--- src/rtl/dmem_pkg.sv ---
// dmem_pkg: FSM state encodings and requester port indices for dmem_port_arbiter
package dmem_pkg;
  localparam logic [1:0] S_IDLE    = 2'd0;
  localparam logic [1:0] S_ISSUE   = 2'd1;
  localparam logic [1:0] S_CAPTURE = 2'd2;
  localparam logic [1:0] S_CLEAR   = 2'd3;
  localparam logic PORT_CPU = 1'b0;
  localparam logic PORT_DBG = 1'b1;
endpackage

--- src/rtl/rr_arbiter2.sv ---
// rr_arbiter2: two-way round-robin arbiter, one-hot grant, pointer advances on each accepted grant
module rr_arbiter2 (
  input  logic       clk,
  input  logic       reset,
  input  logic [1:0] req,
  input  logic       advance,
  output logic [1:0] grant
);
  logic last_q;
  always_ff @(posedge clk or posedge reset)
    if (reset) last_q <= 1'b1;
    else if (advance) last_q <= grant[1];
  assign grant = &req ? (last_q ? 2'b01 : 2'b10) : req;
endmodule

--- src/rtl/dmem_port_arbiter.sv ---
// dmem_port_arbiter: round-robin CPU/debug access to single-port DataMemory with registered read data and a full-memory clear sweep
module dmem_port_arbiter
  import dmem_pkg::*;
#(
  parameter int                DATA_W    = 32,
  parameter int                ADDR_W    = 32,
  parameter int                DEPTH     = 256,
  parameter logic [DATA_W-1:0] CLR_VALUE = '0
) (
  input  logic              clk,
  input  logic              reset,
  input  logic              REQ0,
  input  logic              REQ1,
  input  logic              WE0,
  input  logic              WE1,
  input  logic [ADDR_W-1:0] ADDR0,
  input  logic [ADDR_W-1:0] ADDR1,
  input  logic [DATA_W-1:0] WDATA0,
  input  logic [DATA_W-1:0] WDATA1,
  output logic              GNT0,
  output logic              GNT1,
  output logic              RVALID0,
  output logic              RVALID1,
  output logic [DATA_W-1:0] RDATA,
  input  logic              CLR_START,
  output logic              BUSY,
  output logic              CLR_DONE,
  output logic              WR,
  output logic [ADDR_W-1:0] ADDRESS,
  output logic [DATA_W-1:0] BIN,
  input  logic [DATA_W-1:0] DATAOUT
);
  localparam int CNT_W = $clog2(DEPTH) + 1;
  logic [1:0]        state_q, state_d;
  logic [CNT_W-1:0]  cnt_q, cnt_d;
  logic              flag_q, flag_d, win_q, win_d;
  logic [ADDR_W-1:0] addr_q, addr_d;
  logic [DATA_W-1:0] bin_q, bin_d, rdata_q, rdata_d;
  logic              wr_q, wr_d, done_q, done_d;
  logic [1:0]        gnt_q, gnt_d, rvalid_q, rvalid_d, req, grant;
  logic              idle_req, last_clr;
  assign req      = {REQ1, REQ0};
  assign idle_req = state_q == S_IDLE && !flag_q && |req;
  assign last_clr = cnt_q == CNT_W'(DEPTH);
  rr_arbiter2 u_rr (
    .clk     (clk),
    .reset   (reset),
    .req     (req),
    .advance (idle_req),
    .grant   (grant)
  );
  always_ff @(posedge clk or posedge reset)
    if (reset) begin
      state_q  <= S_IDLE;
      cnt_q    <= '0;
      flag_q   <= 1'b0;
      win_q    <= PORT_CPU;
      addr_q   <= '0;
      bin_q    <= '0;
      rdata_q  <= '0;
      wr_q     <= 1'b0;
      done_q   <= 1'b0;
      gnt_q    <= '0;
      rvalid_q <= '0;
    end else begin
      state_q  <= state_d;
      cnt_q    <= cnt_d;
      flag_q   <= flag_d;
      win_q    <= win_d;
      addr_q   <= addr_d;
      bin_q    <= bin_d;
      rdata_q  <= rdata_d;
      wr_q     <= wr_d;
      done_q   <= done_d;
      gnt_q    <= gnt_d;
      rvalid_q <= rvalid_d;
    end
  // cnt_q runs one ahead of the address being written, so reaching DEPTH marks the final word
  always_comb begin
    state_d = state_q;
    cnt_d   = cnt_q;
    win_d   = win_q;
    flag_d  = flag_q | (CLR_START && state_q != S_CLEAR);
    case (state_q)
      S_IDLE:
        if (flag_q) begin
          state_d = S_CLEAR;
          cnt_d   = CNT_W'(1);
        end else if (|req) begin
          state_d = S_ISSUE;
          win_d   = grant[1];
        end
      S_ISSUE:   state_d = wr_q ? S_IDLE : S_CAPTURE;
      S_CAPTURE: state_d = S_IDLE;
      default:
        if (last_clr) begin
          state_d = S_IDLE;
          flag_d  = 1'b0;
        end else cnt_d = cnt_q + 1'b1;
    endcase
  end
  always_comb begin
    addr_d   = addr_q;
    bin_d    = bin_q;
    rdata_d  = rdata_q;
    wr_d     = 1'b0;
    gnt_d    = '0;
    rvalid_d = '0;
    done_d   = 1'b0;
    if (state_q == S_IDLE && flag_q) begin
      addr_d = '0;
      bin_d  = CLR_VALUE;
      wr_d   = 1'b1;
    end else if (idle_req) begin
      gnt_d  = grant;
      addr_d = grant[1] ? ADDR1 : ADDR0;
      bin_d  = grant[1] ? WDATA1 : WDATA0;
      wr_d   = grant[1] ? WE1 : WE0;
    end else if (state_q == S_ISSUE && !wr_q) begin
      rdata_d  = DATAOUT;
      rvalid_d = win_q == PORT_DBG ? 2'b10 : 2'b01;
    end else if (state_q == S_CLEAR) begin
      wr_d   = !last_clr;
      done_d = last_clr;
      addr_d = last_clr ? addr_q : ADDR_W'(cnt_q);
    end
  end
  assign GNT0     = gnt_q[0];
  assign GNT1     = gnt_q[1];
  assign RVALID0  = rvalid_q[0];
  assign RVALID1  = rvalid_q[1];
  assign RDATA    = rdata_q;
  assign BUSY     = state_q != S_IDLE;
  assign CLR_DONE = done_q;
  assign WR       = wr_q;
  assign ADDRESS  = addr_q;
  assign BIN      = bin_q;
endmodule

--- config.mk ---
export PLATFORM = asap7
export DESIGN_NAME = dmem_port_arbiter
export DESIGN_NICKNAME = d
export VERILOG_FILES = /design/src/rtl/dmem_pkg.sv /design/src/rtl/rr_arbiter2.sv /design/src/rtl/dmem_port_arbiter.sv
export SDC_FILE = /design/constraint.sdc
export NUM_CORES = 1
export LEC_CHECK = 0
export ABC_AREA = 1
export ABC_CLOCK_PERIOD_IN_PS = 410
export BUFFER_PORTS_ARGS = -buffer_cell BUFx4_ASAP7_75t_R
export CORE_ASPECT_RATIO = 0.8
export CORE_MARGIN = 1
export CORE_UTILIZATION = 52
export CORNER = TC
export DETAILED_ROUTE_END_ITERATION = 7
export PLACE_DENSITY_LB_ADDON = 0.05
export SYNTH_ARGS = -nofsm -noshare
export SYNTH_HDL_FRONTEND = slang
export SYNTH_HIERARCHICAL = 1
export SYNTH_MINIMUM_KEEP_SIZE = 0
export SYNTH_SLANG_ARGS = --single-unit
--- constraint.sdc ---
# times in ps, capacitances in fF
create_clock -name clk -period 410 [get_ports clk]
set_input_delay 82 -clock clk [delete_from_list [all_inputs] [get_ports clk]]
set_output_delay 82 -clock clk [all_outputs]
set_load 0.5 [all_outputs]
======== Word level (Yosys, flattened, before mapping) ========
Cells that the tools add are included.
cells by class
  add/sub/neg operators ................... 1
  equal/unequal tests ..................... 10
  reduce and logical (&&, ||, !) cells .... 22
  mux-type cells .......................... 36
  bitwise gates (word level) .............. 5
operator list
  cell                   number
  $mux W32               9
  $mux W2                12
  $mux W9                2
  $pmux W9 S2            1
  $reduce_and A3 Y1      4
  $mux W1                11
  $add A9 B1 Y9 const B  1
  $eq A9 B9 Y1 const B   1
  $ne A3 B2 Y1 const B   2
  $pmux W2 S3            1
  $logic_and A1 B1 Y1    5
  $eq A2 B2 Y1 const B   2
  $ne A2 B2 Y1 const B   2
  $not A1 Y1             4
  $reduce_and A2 Y1      2
  $reduce_bool A2 Y1     2
  $reduce_bool A4 Y1     1
  $reduce_or A2 Y1       2
  $logic_not A1 Y1       3
  $ne A3 B3 Y1 const B   1
  $reduce_bool A3 Y1     1
  $reduce_or A3 Y1       1
  $eq A2 B1 Y1 const B   1
  $logic_not A2 Y1       1
  other kinds (2)        2
storage, ports and cells
  word-level logic and storage cells ...... 86
  register bits after elaboration ......... 116
  output and inout port bits .............. 103
  input bits .............................. 167

======== Depth between registers and ports, before layout ========
Gate-level depths: netlist of run 1.
  depth in word-level cells ............... 6
  mapped depth ............................ 11

======== Hierarchy ========
Netlist of run 1, hierarchy kept.
modules (own cells, without submodules)
  module             cells an instance  sequential area each (um2)  instances  area an instance (um2)
  dmem_port_arbiter  699                43.594                      1          95.718
  rr_arbiter2        10                 0.379                       1          1.064

======== Worst setup path before layout of run 1 ========
OpenSTA, ideal clock, no wires.
  path kind ............................... input port to flip-flop
  from .................................... input REQ0
  to ...................................... register addr_q[15] (netlist: ADDRESS[15])
  stages .................................. 10
  path slack .............................. 113.6 ps
  setup time .............................. 26.9 ps
  arrival time ............................ 269.5 ps
  path through ............................ INVx2 -> OAI21x1 -> INVx1 -> BUFx2 -> INVx1 -> BUFx2 -> BUFx2 -> NAND2x1 -> AO21x1 -> OAI21x1
between the ends
  cells in the longest elaborated chain, start to end .. 5
RTL lines
  what                    RTL line                  RTL
  start: declaration      dmem_port_arbiter.sv:12   input logic REQ0,
  $reduce_and A2 Y1       rr_arbiter2.sv:13         assign grant = &req ? (last_q ? 2'b01 : 2'b10) : req;
  $mux W2                 rr_arbiter2.sv:13
  net grant[1]            dmem_port_arbiter.sv:40   logic [1:0] gnt_q, gnt_d, rvalid_q, rvalid_d, req, grant;
  $mux W32                dmem_port_arbiter.sv:116  addr_d = grant[1] ? ADDR1 : ADDR0;
  $mux W32                dmem_port_arbiter.sv:114  end else if (idle_req) begin
  $mux W32                dmem_port_arbiter.sv:110  if (state_q == S_IDLE && flag_q) begin
  end signal: assignment  dmem_port_arbiter.sv:70   addr_q <= addr_d;
  end: declaration        dmem_port_arbiter.sv:37   logic [ADDR_W-1:0] addr_q, addr_d;
The timed path passes the listed nets, and every way through them passes these cells.
A chain may end at the register's enable or synchronous reset.

======== Final worst setup path of run 1 ========
  from .................................... register u_rr.last_q
  to ...................................... register addr_q[2] (netlist: ADDRESS[2])
between the ends
  cells in the longest elaborated chain, start to end .. 5
RTL lines
  what                      RTL line                  RTL
  start: declaration        rr_arbiter2.sv:9          logic last_q;
  start signal: assignment  rr_arbiter2.sv:12         else if (advance) last_q <= grant[1];
  $mux W2 (2 in series)     rr_arbiter2.sv:13
  net grant[1]              dmem_port_arbiter.sv:40
  $mux W32                  dmem_port_arbiter.sv:116
  $mux W32                  dmem_port_arbiter.sv:114
  $mux W32                  dmem_port_arbiter.sv:110
The timed path passes the listed nets, and every way through them passes these cells.

==> results of run 1 <==
[worst max-delay path, delay by kind of cell (launching register included)]
family / cells / cell delay (ps)
AOI/OAI and AO/OA: 3 / 69
DFF: 1 / 75
buffers and inverters: 2 / 53
and+or+nand+nor: 4 / 91
[state kept, by name, indices dropped and copies added (netlist names)]
| name | cells |
|---|---|
| ADDRESS | 32 |
| BIN | 32 |
| RDATA | 32 |
| cnt_q | 9 |
| gnt_q | 2 |
| rvalid_q | 2 |
| state_q | 2 |
| CLR_DONE | 1 |
| WR | 1 |
| flag_q | 1 |
| u_rr/last_q | 1 |
| win_q | 1 |
[worst max-delay path by stage]
stage                                 start                       to  slack [ps]
floorplan                             reset   ADDRESS[0]$_DFFE_PP0P_          20
global placement                       REQ1  ADDRESS[26]$_DFFE_PP0P_          85
detailed placement                     REQ1  ADDRESS[22]$_DFFE_PP0P_          81
CTS                  state_q[0]$_DFFE_PP0P_                     BUSY          68
global route         state_q[0]$_DFFE_PP0P_                     BUSY          57
finish              u_rr/last_q$_DFFE_PP1P_   ADDRESS[2]$_DFFE_PP0P_          66
[kinds of logic (layout without fill, tap and decap cells)]
kind of cell              count (synthesis)  in the layout  synth area share (%)
and+or+nand+nor                         217            217                  21.7
AOI/OAI and AO/OA                       196            196                  22.3
buffers and inverters                   176            451                  10.2
DFF                                     116            116                  45.4
other                                     2            116                0.0904
xor gates and xnor gates                  2              2                 0.331
[routing by layer]
metal / vias up / part of all wire, % / track usage (%)
M1: 2837 / - / -
M2: 3863 / 36 / 26.2
M3: 607 / 42 / 19.6
M4: 181 / 14 / 5.50
M5: 2 / 8.6 / 5.61
M6: 0 / 0 / 0
M7: - / 0 / 0
[layout make-up]
cell class / count / area, um^2
Fill cell: 975 / 45.7
Sequential cell: 116 / 44.0
Multi-Input combinational cell: 415 / 42.8
Timing Repair Buffer: 281 / 28.9
Inverter: 139 / 6.20
Tie cell: 116 / 5.07
Clock buffer: 25 / 4.55
Tap cell: 88 / 2.57
Clock inverter: 6 / 0.496
[through the flow]
stage,hold WS (ps),worst slack [ps],total power (W)
3_5_place_dp,56.7,81.2,0.000953
6_report,5.50,65.5,0.00132
2_1_floorplan,54.8,20.3,0.000791
4_1_cts,3.84,67.6,0.00132
3_3_place_gp,56.6,84.7,0.000949
5_1_grt,0.710,57.3,0.00136
[synth_stat cells, drive strengths merged]
cell type	number	area [um^2]
NAND2	150	14.2
AND3	2	0.175
OAI22	1	0.146
INV	139	6.14
AOI211	1	0.175
TIEHI	2	0.0875
XOR2	2	0.321
BUF	37	3.76
AO22	32	4.61
NOR3	3	0.481
NAND3	4	0.773
NOR2	20	1.98
AOI21	17	1.98
AO21	62	5.44
DFFASRHQN	116	44.0
OR3	2	0.175
OAI21	49	5.72
OA21	34	3.47
AND2	36	3.15
[power by group through the flow]
stage               registers, W  clock network [W]  logic [W]
finish                  0.000384           0.000370   0.000564
global route            0.000388           0.000384   0.000592
CTS                     0.000384           0.000373   0.000567
detailed placement      0.000389                  0   0.000564
global placement        0.000388                  0   0.000561
floorplan               0.000382                  0   0.000410
==> results.txt, run 1 <==
The proportion of power drawn by combinational gates is about 43%. The M3 wire length is approximately 950 um. The core region is between 150 and 200 um^2. The most used cell along the critical path is NAND2x2_ASAP7_75t_R. The post-route cell area came out at approximately 130 um^2. The horizontal die dimension is between 15 and 20 um.

The core occupancy in the finished layout is about 75%. In this run the tool buffered the top-level ports with approximately 270 buffer cells. The highest achievable clock rate is between 2 and 3 GHz. The largest buffer count on any clock path is 2. The cell sitting at the root of the clock tree is a BUFx4_ASAP7_75t_R. The fraction of power spent switching nets came out at 36.5%. Leaving out fill and tap cells, the most frequent cells in the layout are 270 x BUFx4_ASAP7_75t_R, 133 x INVx1_ASAP7_75t_R, 131 x NAND2x1_ASAP7_75t_R. After detailed routing, the average wire length per cell comes to 1.91 um. The via count normalized by instance count is approximately 6.3. The floorplan row count is 44. The slew at the pin closest to its max-slew limit came out at approximately 160 ps. After detailed placement, the total cell area comes to between 100 and 150 um^2. The internal power contribution came out at roughly 0.00084 W. The type of origin of the critical path is a flop. The analysis attributes to cell leakage a power of roughly 110 nW.

STA puts the critical path data arrival time at about 420 ps. The share of total power in the clock network is approximately 28%. The number of register bits inferred by synthesis is between 100 and 150. The top-level I/O count is 270.

The count of distinct cell types in the synthesized netlist is 30. The sequential share of power came out at between 20 and 30%. The maximum vdd drop came out at between 6 and 7 mV. The final-report setup violation count came out at 0. The congestion estimate from routability-driven global placement came to between 0.5 and 0.6. The final-report max-slew violation count was 0. The latest clock arrival within the worst-skew pair came out at ~83 ps. The number of gates resized after cts came out at 0. The clock skew came out at 4.91 ps. The initial cell density of the core came out at between 50% and 60%. The number of global-route vias before repair came out at 6992. The mapped cell area is around 97 um^2. For this run, the slowest stage of the critical path takes between 70 and 80 ps. The run finished with clean final reports. The first global-routing pass estimated 3520 um of wire. Setup repair after global routing left no endpoint under its margin. The largest fanout on the critical path is 73. The mean instance size in the synthesized netlist is ~0.14 um^2. The maximum number of pins on one net before global-route repair came out at 74. The power per cell area came out at ~9800 mW/mm^2. The final critical path takes up between 80% and 90% of the cycle. The relative area change from synthesis to final layout came out at 39.1%.

The total overflow left after global routing is 0. The total inserted antenna cells is 0. The path class of the tightest hold or removal check is in -> async.

For this block, the via count after detailed routing is about 7500. The post-detailed-route DRC marker count came out at 0. Buffers inserted during clock tree synthesis total 17. The cell depth of the worst flop-to-flop path is 9. The switching power came out at 0.000481 W. The required time at the endpoint of the critical path is approximately 480 ps. The portion of the post-synthesis area used by sequential elements is a little under half. The floorplan die area is 245 um^2. The final critical path time including I/O delays and setup is about 340 ps. The total wire length after detailed routing came out at 2270 um. The destination of the worst register-to-register timing path is ADDRESS[2]$_DFFE_PP0P_. The clock-pin slew on the worst setup and hold paths is 13 ps. The post-placement cell count came out at roughly 1200. The worst setup path is of the reg -> reg kind. Leaving out fill and tap cells, the most frequent cell in the layout is BUFx4_ASAP7_75t_R. The depth of the CTS H-tree is 4. In the global route stage, overall resource usage came out at 11.4%. The startpoint identified for the worst register-to-register timing path is u_rr/last_q$_DFFE_PP1P_. The number of hold violations in the final report is 0.

The number of nets in the finished design came out at 1253. The detailed router put a total of roughly 800 um of wire on M2. The relative max-transition margin is between 40% and 50%.

The count of hold-fix buffers inserted at cts came out at 0. Summed over all nets, wire length on M4 after detailed routing comes to 307 um. Traced cell by cell, the critical path runs through OAI21x1, INVx2, BUFx10, NAND2x1, OAI21x1, NAND2x2, AOI21x1, NAND2x2, NAND2x2. Clock tree synthesis found a total of about 120 sinks. The violation count after the first detailed-routing iteration is 142. The finished layout holds around 1200 standard cells, fillers aside.

The category of the worst setup path capture point is a flop. Among all stages on the critical path, the largest delay is contributed by DFFASRHQNx1_ASAP7_75t_R. Post-CTS timing repair inserted 0 buffers for setup. Once detail routing completed, the nets flagged for antenna violations numbered 0. The gate count after technology mapping is 709. The CTS tree is done.

In the final timing run, aggregate negative setup slack is 0 ps. The number of optimization iterations in the first detailed-route pass came out at 4. The tool flagged a number of max-cap violations equal to 0.

The detailed placement HPWL is 1730 um. The floorplan step set the die height to roughly 14 um. The share of post-route cells with drive strength above 1 is 40.3%. The slack of the worst reg-to-reg path came out at roughly 66 ps. Yosys printed 33 warnings.
(Power assumes the default switching activity.)
==> inputs of run 2 (changes only) <==
--- a/config.mk
+++ b/config.mk
@@ -5,12 +5,12 @@
 export SDC_FILE = /design/constraint.sdc
 export NUM_CORES = 1
 export LEC_CHECK = 0
-export ABC_AREA = 1
-export ABC_CLOCK_PERIOD_IN_PS = 410
+export ABC_AREA = 0
+export ABC_CLOCK_PERIOD_IN_PS = 280
 export BUFFER_PORTS_ARGS = -buffer_cell BUFx4_ASAP7_75t_R
 export CORE_ASPECT_RATIO = 0.8
 export CORE_MARGIN = 1
-export CORE_UTILIZATION = 52
+export CORE_UTILIZATION = 46
 export CORNER = TC
 export DETAILED_ROUTE_END_ITERATION = 7
 export PLACE_DENSITY_LB_ADDON = 0.05
==> constraint.sdc (replaced) <==
# times in ps, capacitances in fF
create_clock -name clk -period 280 [get_ports clk]
set_input_delay 56 -clock clk [delete_from_list [all_inputs] [get_ports clk]]
set_output_delay 56 -clock clk [all_outputs]
set_load 0.5 [all_outputs]
==> run 2 against run 1 <==
  * Via count fell by 1.9%
  * Setup slack got worse by 56 ps
  * Synthesized area fell by 9.4%
  * Synthesized cell count fell by 8.2%
  * Clock-buffer cell count rose by 1
  * Cell area fell by 2.9%
  * Largest cell class unchanged
  * Wire length fell by 2.7%
  * Clock skew rose by 0.21 ps
  * Fmax rose by 27%
==> results.txt, run 2 <==
The placer congestion estimate came out at 0.554 (was 0.564). The detailed placement HPWL came out at 1670 um (was 1730 um). The total global routing overflow is 0 (unchanged). The static power due to leakage was 115 nW (was 113 nW). Most frequent cells after synthesis: 119 x INVx1_ASAP7_75t_R, 116 x DFFASRHQNx1_ASAP7_75t_R, 91 x AO21x1_ASAP7_75t_R (was 136 x INVx1_ASAP7_75t_R, 131 x NAND2x1_ASAP7_75t_R, 116 x DFFASRHQNx1_ASAP7_75t_R).

The number of max-cap violations is 0 (unchanged). The share of total power in the clock network was 28.6% (was 28.1%). The violation count after the first detailed-routing iteration was 194 (was 142). The number of nets in the finished design came to 1241 (was 1253). The total length of routed M4 wires came out at 242 um (was 307 um). The category of the worst setup path capture point is a flop (unchanged). The most used cell along the critical path is BUFx3_ASAP7_75t_R (was NAND2x2_ASAP7_75t_R). RSZ-0062 raised after global routing: no (unchanged).

The critical path launch point was state_q[0]$_DFFE_PP0P_ (was u_rr/last_q$_DFFE_PP1P_). The number of warning messages in the yosys log is 33 (unchanged). The CTS tree is done (unchanged).

The top-level I/O count is 270 (unchanged). The mean instance size in the synthesized netlist is 0.135 um^2 (was 0.137 um^2). The most common cell after layout, fill and taps aside is BUFx4_ASAP7_75t_R (unchanged).

The global routing usage summed across all routing layers came out at 10.7% (was 11.4%). The post-route cell area was 131 um^2 (was 135 um^2). The capturing element of the worst setup path is BIN[12]$_DFFE_PP0P_ (was ADDRESS[2]$_DFFE_PP0P_).

The via total after detailed routing is 7350 (was 7490). The TritonCTS sink count came to 116 (unchanged). The CTS buffer count came out at 17 (unchanged). The area fraction of the dominant cell type after synthesis came out at 50.1% (was 45.4%).

The setup slack at placement is 0.174 ps (was 81.2 ps). The vertical die dimension came out at 14.4 um (was 14.2 um). The latest clock arrival within the worst-skew pair is 83 ps (about the same). The CTS root buffer is BUFx4_ASAP7_75t_R (unchanged).

The leading register cell type out of synthesis was DFFASRHQNx1_ASAP7_75t_R (unchanged). The stage delay of the slowest cell on the critical path is 61 ps (was 75 ps). The relative area change from synthesis to final layout is 48.9% (was 39.1%). The cell type contributing the most total cell area after synthesis was DFFASRHQNx1_ASAP7_75t_R (unchanged). The mapped cell area came out at 87.7 um^2 (was 96.8 um^2). The sequential share of power is 28.6% (was 29.1%). The startpoint of the worst-slack reg-to-reg timing path was state_q[0]$_DFFE_PP0P_ (was u_rr/last_q$_DFFE_PP1P_). The depth of the CTS H-tree is 4 (unchanged).

The placed cell area was 123 um^2 (was 130 um^2). The horizontal die dimension is 17.4 um (was 17.3 um). The count of distinct cell types in the synthesized netlist is 25 (was 30).

The largest buffer count on any clock path came to 2 (unchanged). The post-route fraction of the period consumed by the critical path came out at 96.7% (was 84.0%). The M3 wire length is 976 um (was 952 um). The required time at the endpoint of the critical path came out at 342 ps (was 484 ps).

The critical path class was reg -> reg (unchanged). The slack of the worst reg-to-reg path is 9 ps (was 66 ps). The placeable core area came out at 187 um^2 (was 180 um^2).

The clock-pin slew on the worst setup and hold paths came to 15 ps (was 13 ps). Result of the run: completed (unchanged). The gate count after technology mapping came to 651 (was 709).

The power per cell area is 15100 mW/mm^2 (was 9790 mW/mm^2). The number of optimization iterations in the first detailed-route pass is 4 (unchanged). The fraction of power spent switching nets came to 32.7% (was 36.5%). The highest achievable clock rate is 3.69 GHz (was 2.90 GHz). The maximum vdd drop is 6.17 mV (was 6.57 mV). The maximum number of pins on one net before global-route repair is 53 (was 74).

The worst endpoint data arrival time is 333 ps (was 418 ps). The routed wirelength normalized by instance count was 1.88 um (was 1.91 um). The total inserted antenna cells came out at 0 (unchanged). The final-report max-slew violation count was 0 (unchanged). The slew at the pin closest to its max-slew limit came out at 122 ps (was 161 ps). Most frequent cells in the layout: 270 x BUFx4_ASAP7_75t_R, 117 x INVx1_ASAP7_75t_R, 116 x DFFASRHQNx1_ASAP7_75t_R, 116 x TIEHIx1_ASAP7_75t_R, 91 x AO21x1_ASAP7_75t_R (was 270 x BUFx4_ASAP7_75t_R, 133 x INVx1_ASAP7_75t_R, 131 x NAND2x1_ASAP7_75t_R).

The via count normalized by instance count came out at 6.25 (was 6.32). The cell depth of the worst flop-to-flop path came out at 6 (was 9). The final worst slack was 9.11 ps (was 65.5 ps). The proportion of power drawn by combinational gates is 42.9% (was 42.8%).

The final critical path time including I/O delays and setup came out at 271 ps (was 344 ps). The post-detailed-route DRC marker count came out at 0 (unchanged). The most instantiated library cell after synthesis was INVx1_ASAP7_75t_R (unchanged). The largest fanout on the critical path came out at 39 (was 73).

The total wire length after detailed routing came out at 2210 um (was 2270 um). The length of routed wiring on M2 is 819 um (was 811 um). CP cell instances: BUFx3, NAND2x2, OR2x2, BUFx3, AND3x1, AO21x1 (was OAI21x1, INVx2, BUFx10, NAND2x1, OAI21x1, NAND2x2, AOI21x1, NAND2x2, NAND2x2). The quantity of I/O buffers inserted on ports is 269 (unchanged).

The floorplan die area came out at 250 um^2 (was 245 um^2). The overall power after layout came to 0.00197 W (was 0.00132 W). The setup TNS is 0 ps (unchanged). The portion of the post-synthesis area used by sequential elements came out at 50.1% (was 45.4%).

The initial cell density of the core was 46.9% (was 53.7%). The floorplan row count is 45 (was 44). The cell with the largest stage delay on the worst path is DFFASRHQNx1_ASAP7_75t_R (unchanged). The count of nets left with antenna violations after detail routing is 0 (unchanged).

The final-report setup violation count is 0 (unchanged). The switching power came out at 0.000643 W (was 0.000481 W). The number of register bits inferred by synthesis was 116 (unchanged). The share of post-route cells with drive strength above 1 is 46.4% (was 40.3%). The number of global-route vias before repair came to 6814 (was 6992). The number of hold violations in the final report was 0 (unchanged). The async set-reset flop share out of synthesis was 100% (unchanged). The global-route wire length before repair came out at 3450 um (was 3520 um).

The type of origin of the critical path is a flop (unchanged). Largest cells by area after synthesis: DFFASRHQNx1_ASAP7_75t_R 50%, AO21x1_ASAP7_75t_R 9.1%, AND2x2_ASAP7_75t_R 6.6%, INVx1_ASAP7_75t_R 5.9%, OA21x2_ASAP7_75t_R 4.4% (was DFFASRHQNx1_ASAP7_75t_R 45%, NAND2x1_ASAP7_75t_R 12%, INVx1_ASAP7_75t_R 6.1%, OAI21x1_ASAP7_75t_R 5.9%, AO21x1_ASAP7_75t_R 5.5%). The class of the most critical hold timing path is in -> reg (was in -> async). The clock skew came to 5.12 ps (was 4.91 ps). The internal power contribution was 0.00133 W (was 0.000836 W). The destination of the worst register-to-register timing path is BIN[12]$_DFFE_PP0P_ (was ADDRESS[2]$_DFFE_PP0P_). The relative max-transition margin came out at 61.9% (was 49.6%).
run 2: through the flow:
step | utilization (%) | instances | hold WS [ps]
4_1_cts | 68.6 | 1146 | 1.22
6_report | 69.9 | 1176 | 4.57
2_1_floorplan | - | 765 | 36.9
3_3_place_gp | 65.7 | 1113 | 56.8
5_1_grt | 69.9 | 1176 | 0.0318
3_5_place_dp | 65.7 | 1113 | 56.6
run 2: timing repair:
item                                    in CTS  in global routing
endpoints found under the hold margin       23                 29
resized for setup                            0                  1
endpoints found under the setup margin       0                 25
setup buffers                                0                  1
hold buffers                                 2                 29
run 2: kinds of logic after synthesis:
kind of cell / share of synthesized area (%)
AO/OA/AOI/OAI: 21.7
AND/OR/NAND/NOR: 17.7
buffers and inverters: 10.4
flip-flops: 50.1
other: 0.0997
run 2: power by group through the flow:
| stage | Combinational [W] | Clock (W) | Sequential, W |
|---|---|---|---|
| 2_1_floorplan | 0.000552 | 0 | 0.000572 |
| 3_3_place_gp | 0.000823 | 0 | 0.000569 |
| 3_5_place_dp | 0.000827 | 0 | 0.000570 |
| 4_1_cts | 0.000830 | 0.000568 | 0.000563 |
| 5_1_grt | 0.000886 | 0.000586 | 0.000568 |
| 6_report | 0.000844 | 0.000562 | 0.000562 |
run 2: worst min-delay path by stage:
| stage | slack [ps] | cells after the start | startpoint | end |
|---|---|---|---|---|
| finish | 5 | 2 | DATAOUT[3] | RDATA[3]$_DFFE_PP0P_ |
| global placement | 57 | 1 | ADDRESS[7]$_DFFE_PP0P_ | ADDRESS[7]$_DFFE_PP0P_ |
| CTS | 1 | 2 | DATAOUT[28] | RDATA[28]$_DFFE_PP0P_ |
| detailed placement | 57 | 1 | ADDRESS[2]$_DFFE_PP0P_ | ADDRESS[2]$_DFFE_PP0P_ |
| global route | 0.03 | 2 | DATAOUT[5] | RDATA[5]$_DFFE_PP0P_ |
| floorplan | 37 | 1 | reset | u_rr/last_q$_DFFE_PP1P_ |
run 2: layer usage:
metal	global-route usage (%)	vias up	part of all wire (%)
M7	0	-	0
M6	0	0	0
M5	5.07	0	7.5
M4	4.30	188	11
M3	19.0	522	44
M2	25.0	3795	37
M1	-	2845	-
run 2: cell type report:
cell class | instances | area (um^2)
clock buffer | 26 | 4.88
sequential | 116 | 44.0
tie | 116 | 5.07
multi-input combinational | 365 | 34.6
clock inverter | 5 | 0.408
tap | 90 | 2.62
inverter | 121 | 5.37
timing repair buffer | 337 | 33.7
fill | 1056 | 56.3
run 2: worst max-delay path, delay by kind of cell (launching register included):
kind	cells	cell delay, ps
flops	1	61
compound gates	1	17
buf+inv	2	70
simple gates	3	79
==> inputs of run 3 (changes only) <==
--- a/config.mk
+++ b/config.mk
@@ -13,6 +13,7 @@
 export CORE_UTILIZATION = 46
 export CORNER = TC
 export DETAILED_ROUTE_END_ITERATION = 7
+export MAX_ROUTING_LAYER = M5
 export PLACE_DENSITY_LB_ADDON = 0.05
 export SYNTH_ARGS = -nofsm -noshare
 export SYNTH_HDL_FRONTEND = slang
==> run 3 against run 2 <==
  * Combinational power shrank 1%
  * Power shrank 1.4%
  * Core utilization is 1.1 points lower
  * Global-route usage increased by 3.0 points
  * Setup slack got worse by 1.9 ps
  * Critical path type is now reg -> out
  * Largest power group unchanged
  * Highest routed layer unchanged
==> results.txt, run 3 (same netlist as run 2, synthesis figures left out) <==
Result of the run: completed (unchanged). The via total after detailed routing came out at 7314 (was 7350). The number of global-route vias before repair came out at 6606 (was 6814). The quantity of I/O buffers inserted on ports is 269 (unchanged). The top-level I/O count was 270 (unchanged). The highest achievable clock rate is 3.67 GHz (was 3.69 GHz). The post-detailed-route DRC marker count came to 0 (unchanged). The floorplan die area is 250 um^2 (unchanged).

The floorplan row count was 45 (unchanged). The share of post-route cells with drive strength above 1 is 45.1% (was 46.4%). The maximum vdd drop is 5.58 mV (was 6.17 mV). The total inserted antenna cells is 0 (unchanged). The number of max-cap violations was 0 (unchanged).

The placer congestion estimate came out at 0.594 (was 0.554). The maximum number of pins on one net before global-route repair came out at 40 (was 53). The worst hold path cell count came to 2 (unchanged). The TritonCTS sink count was 116 (unchanged). The beginning of the worst hold path is DATAOUT[27] (was DATAOUT[3]). The global-route wire length before repair came out at 3380 um (was 3450 um). The global routing usage summed across all routing layers came to 13.7% (was 10.7%). The number of hold violations in the final report is 0 (unchanged). The critical path launch point is state_q[0]$_DFFE_PP0P_ (unchanged).

The depth of the CTS H-tree is 4 (unchanged). The end of the worst hold path is RDATA[27]$_DFFE_PP0P_ (was RDATA[3]$_DFFE_PP0P_). The CTS tree is done (unchanged).

The destination of the worst register-to-register timing path is ADDRESS[1]$_DFFE_PP0P_ (was BIN[12]$_DFFE_PP0P_). The final critical path time including I/O delays and setup is 273 ps (was 271 ps). The post-route fraction of the period consumed by the critical path is 97.4% (was 96.7%). The number of optimization iterations in the first detailed-route pass is 4 (unchanged). The clock-pin slew on the worst setup and hold paths is 14 ps (was 15 ps). The total of fill cells in the finished design came out at 1048 (was 1056). The core occupancy in the finished layout is 68.8% (was 69.9%).

The required time at the endpoint of the critical path was 224 ps (was 342 ps). The CTS root buffer was BUFx4_ASAP7_75t_R (unchanged). The clock skew came to 4.54 ps (was 5.12 ps). Most frequent cells in the layout: 270 x BUFx4_ASAP7_75t_R, 117 x INVx1_ASAP7_75t_R, 116 x DFFASRHQNx1_ASAP7_75t_R, 116 x TIEHIx1_ASAP7_75t_R, 91 x AO21x1_ASAP7_75t_R (unchanged). The startpoint of the worst-slack reg-to-reg timing path is state_q[0]$_DFFE_PP0P_ (unchanged).

The CTS buffer count is 17 (unchanged). The worst endpoint data arrival time came out at 217 ps (was 333 ps). The largest fanout on the critical path is 3 (was 39). The static power due to leakage is 113 nW (was 115 nW). The category of the worst setup path capture point was an output port (was flop). The type of origin of the critical path is a flop (unchanged). The routed wirelength normalized by instance count was 1.90 um (was 1.88 um).

The detailed placement HPWL came out at 1670 um (about the same). The power per cell area came to 15100 mW/mm^2 (about the same). The horizontal die dimension came out at 17.4 um (unchanged).

The slew at the pin closest to its max-slew limit came out at 98.5 ps (was 122 ps). The latest clock arrival within the worst-skew pair is 82 ps (was 83 ps). The slack of the worst reg-to-reg path came to 11 ps (was 9 ps). The final-report max-slew violation count came to 0 (unchanged). The total global routing overflow came out at 0 (unchanged). The most common cell after layout, fill and taps aside is BUFx4_ASAP7_75t_R (unchanged). The overall power after layout came out at 0.00194 W (was 0.00197 W). The cell depth of the worst flop-to-flop path was 7 (was 6). The number of nets in the finished design came out at 1218 (was 1241).

The relative area change from synthesis to final layout is 46.6% (was 48.9%). The critical path class is reg -> out (was reg -> reg). The count of nets left with antenna violations after detail routing came out at 0 (unchanged). The class of the most critical hold timing path is in -> reg (unchanged). The number of gates resized after cts came out at 0 (unchanged). The final-report setup violation count came out at 0 (unchanged). The vertical die dimension came out at 14.4 um (unchanged). The initial cell density of the core was 46.9% (unchanged). RSZ-0062 raised after global routing: no (unchanged). The setup TNS is 0 ps (unchanged). The total wire length after detailed routing came to 2190 um (was 2210 um).

The largest buffer count on any clock path is 2 (unchanged). The placeable core area came out at 187 um^2 (unchanged). The via count normalized by instance count is 6.35 (was 6.25). The violation count after the first detailed-routing iteration is 157 (was 194). The relative max-transition margin came out at 69.2% (was 61.9%). The smallest hold slack came out at 4.26 ps (was 4.57 ps).
-- run 3: changes by cell type in the layout (fill, tap and decap cells not counted), sizes merged --
cell	delta
INV	+1
BUF	-25
-- run 3: final cells by class --
type	instances	area [um^2]	area share, %
sequential	116	44.0	34.2
tie	116	5.07	3.94
clock inverter	6	0.481	0.374
timing repair buffer	314	31.9	24.8
inverter	121	5.37	4.17
multi-input combinational	365	34.6	26.9
clock buffer	24	4.61	3.58
tap	90	2.62	2.04
-- run 3: metrics by stage --
step           setup slack [ps]  cell area, um^2  std cells
2_1_floorplan              1.57             92.8        765
4_1_cts                    5.15              128       1147
3_5_place_dp             -0.246              123       1115
3_3_place_gp               2.60              123       1115
6_report                   7.19              129       1152
5_1_grt                   0.399              129       1152
-- run 3: worst max-delay path: stages (launching register included) --
cell	delay, ps
DFFASRHQNx1_ASAP7_75t_R	60
BUFx3_ASAP7_75t_R	25
NAND2x1_ASAP7_75t_R	20
BUFx4_ASAP7_75t_R	30
-- run 3: power by group --
group	switching, W	internal, W	total (W)
combinational	0.000374	0.000460	0.000834
sequential	0.0000624	0.000499	0.000562
clock	0.000200	0.000344	0.000544
total	0.000637	0.00130	0.00194
-- run 3: worst max-delay path by stage --
| stage | to | cells after the start |
|---|---|---|
| after floorplan | ADDRESS[0]$_DFFE_PP0P_ | 6 |
| after global placement | ADDRESS[2]$_DFFE_PP0P_ | 7 |
| after detailed placement | ADDRESS[3]$_DFFE_PP0P_ | 7 |
| after CTS | BUSY | 3 |
| after global routing | BUSY | 3 |
| final | BUSY | 3 |
-- run 3: timing repair --
item	in CTS	in global routing
endpoints found under the hold margin	4	4
hold buffers	2	4
setup buffers	0	1
endpoints found under the setup margin	0	12
-- run 3: layer usage --
metal | vias up | GRT usage [%] | routed length (um)
M7 | - | - | 0
M6 | 0 | - | 0
M5 | 0 | 5.46 | 171
M4 | 181 | 3.60 | 232
M3 | 569 | 18.3 | 953
M2 | 3766 | 25.2 | 829
M1 | 2798 | - | -
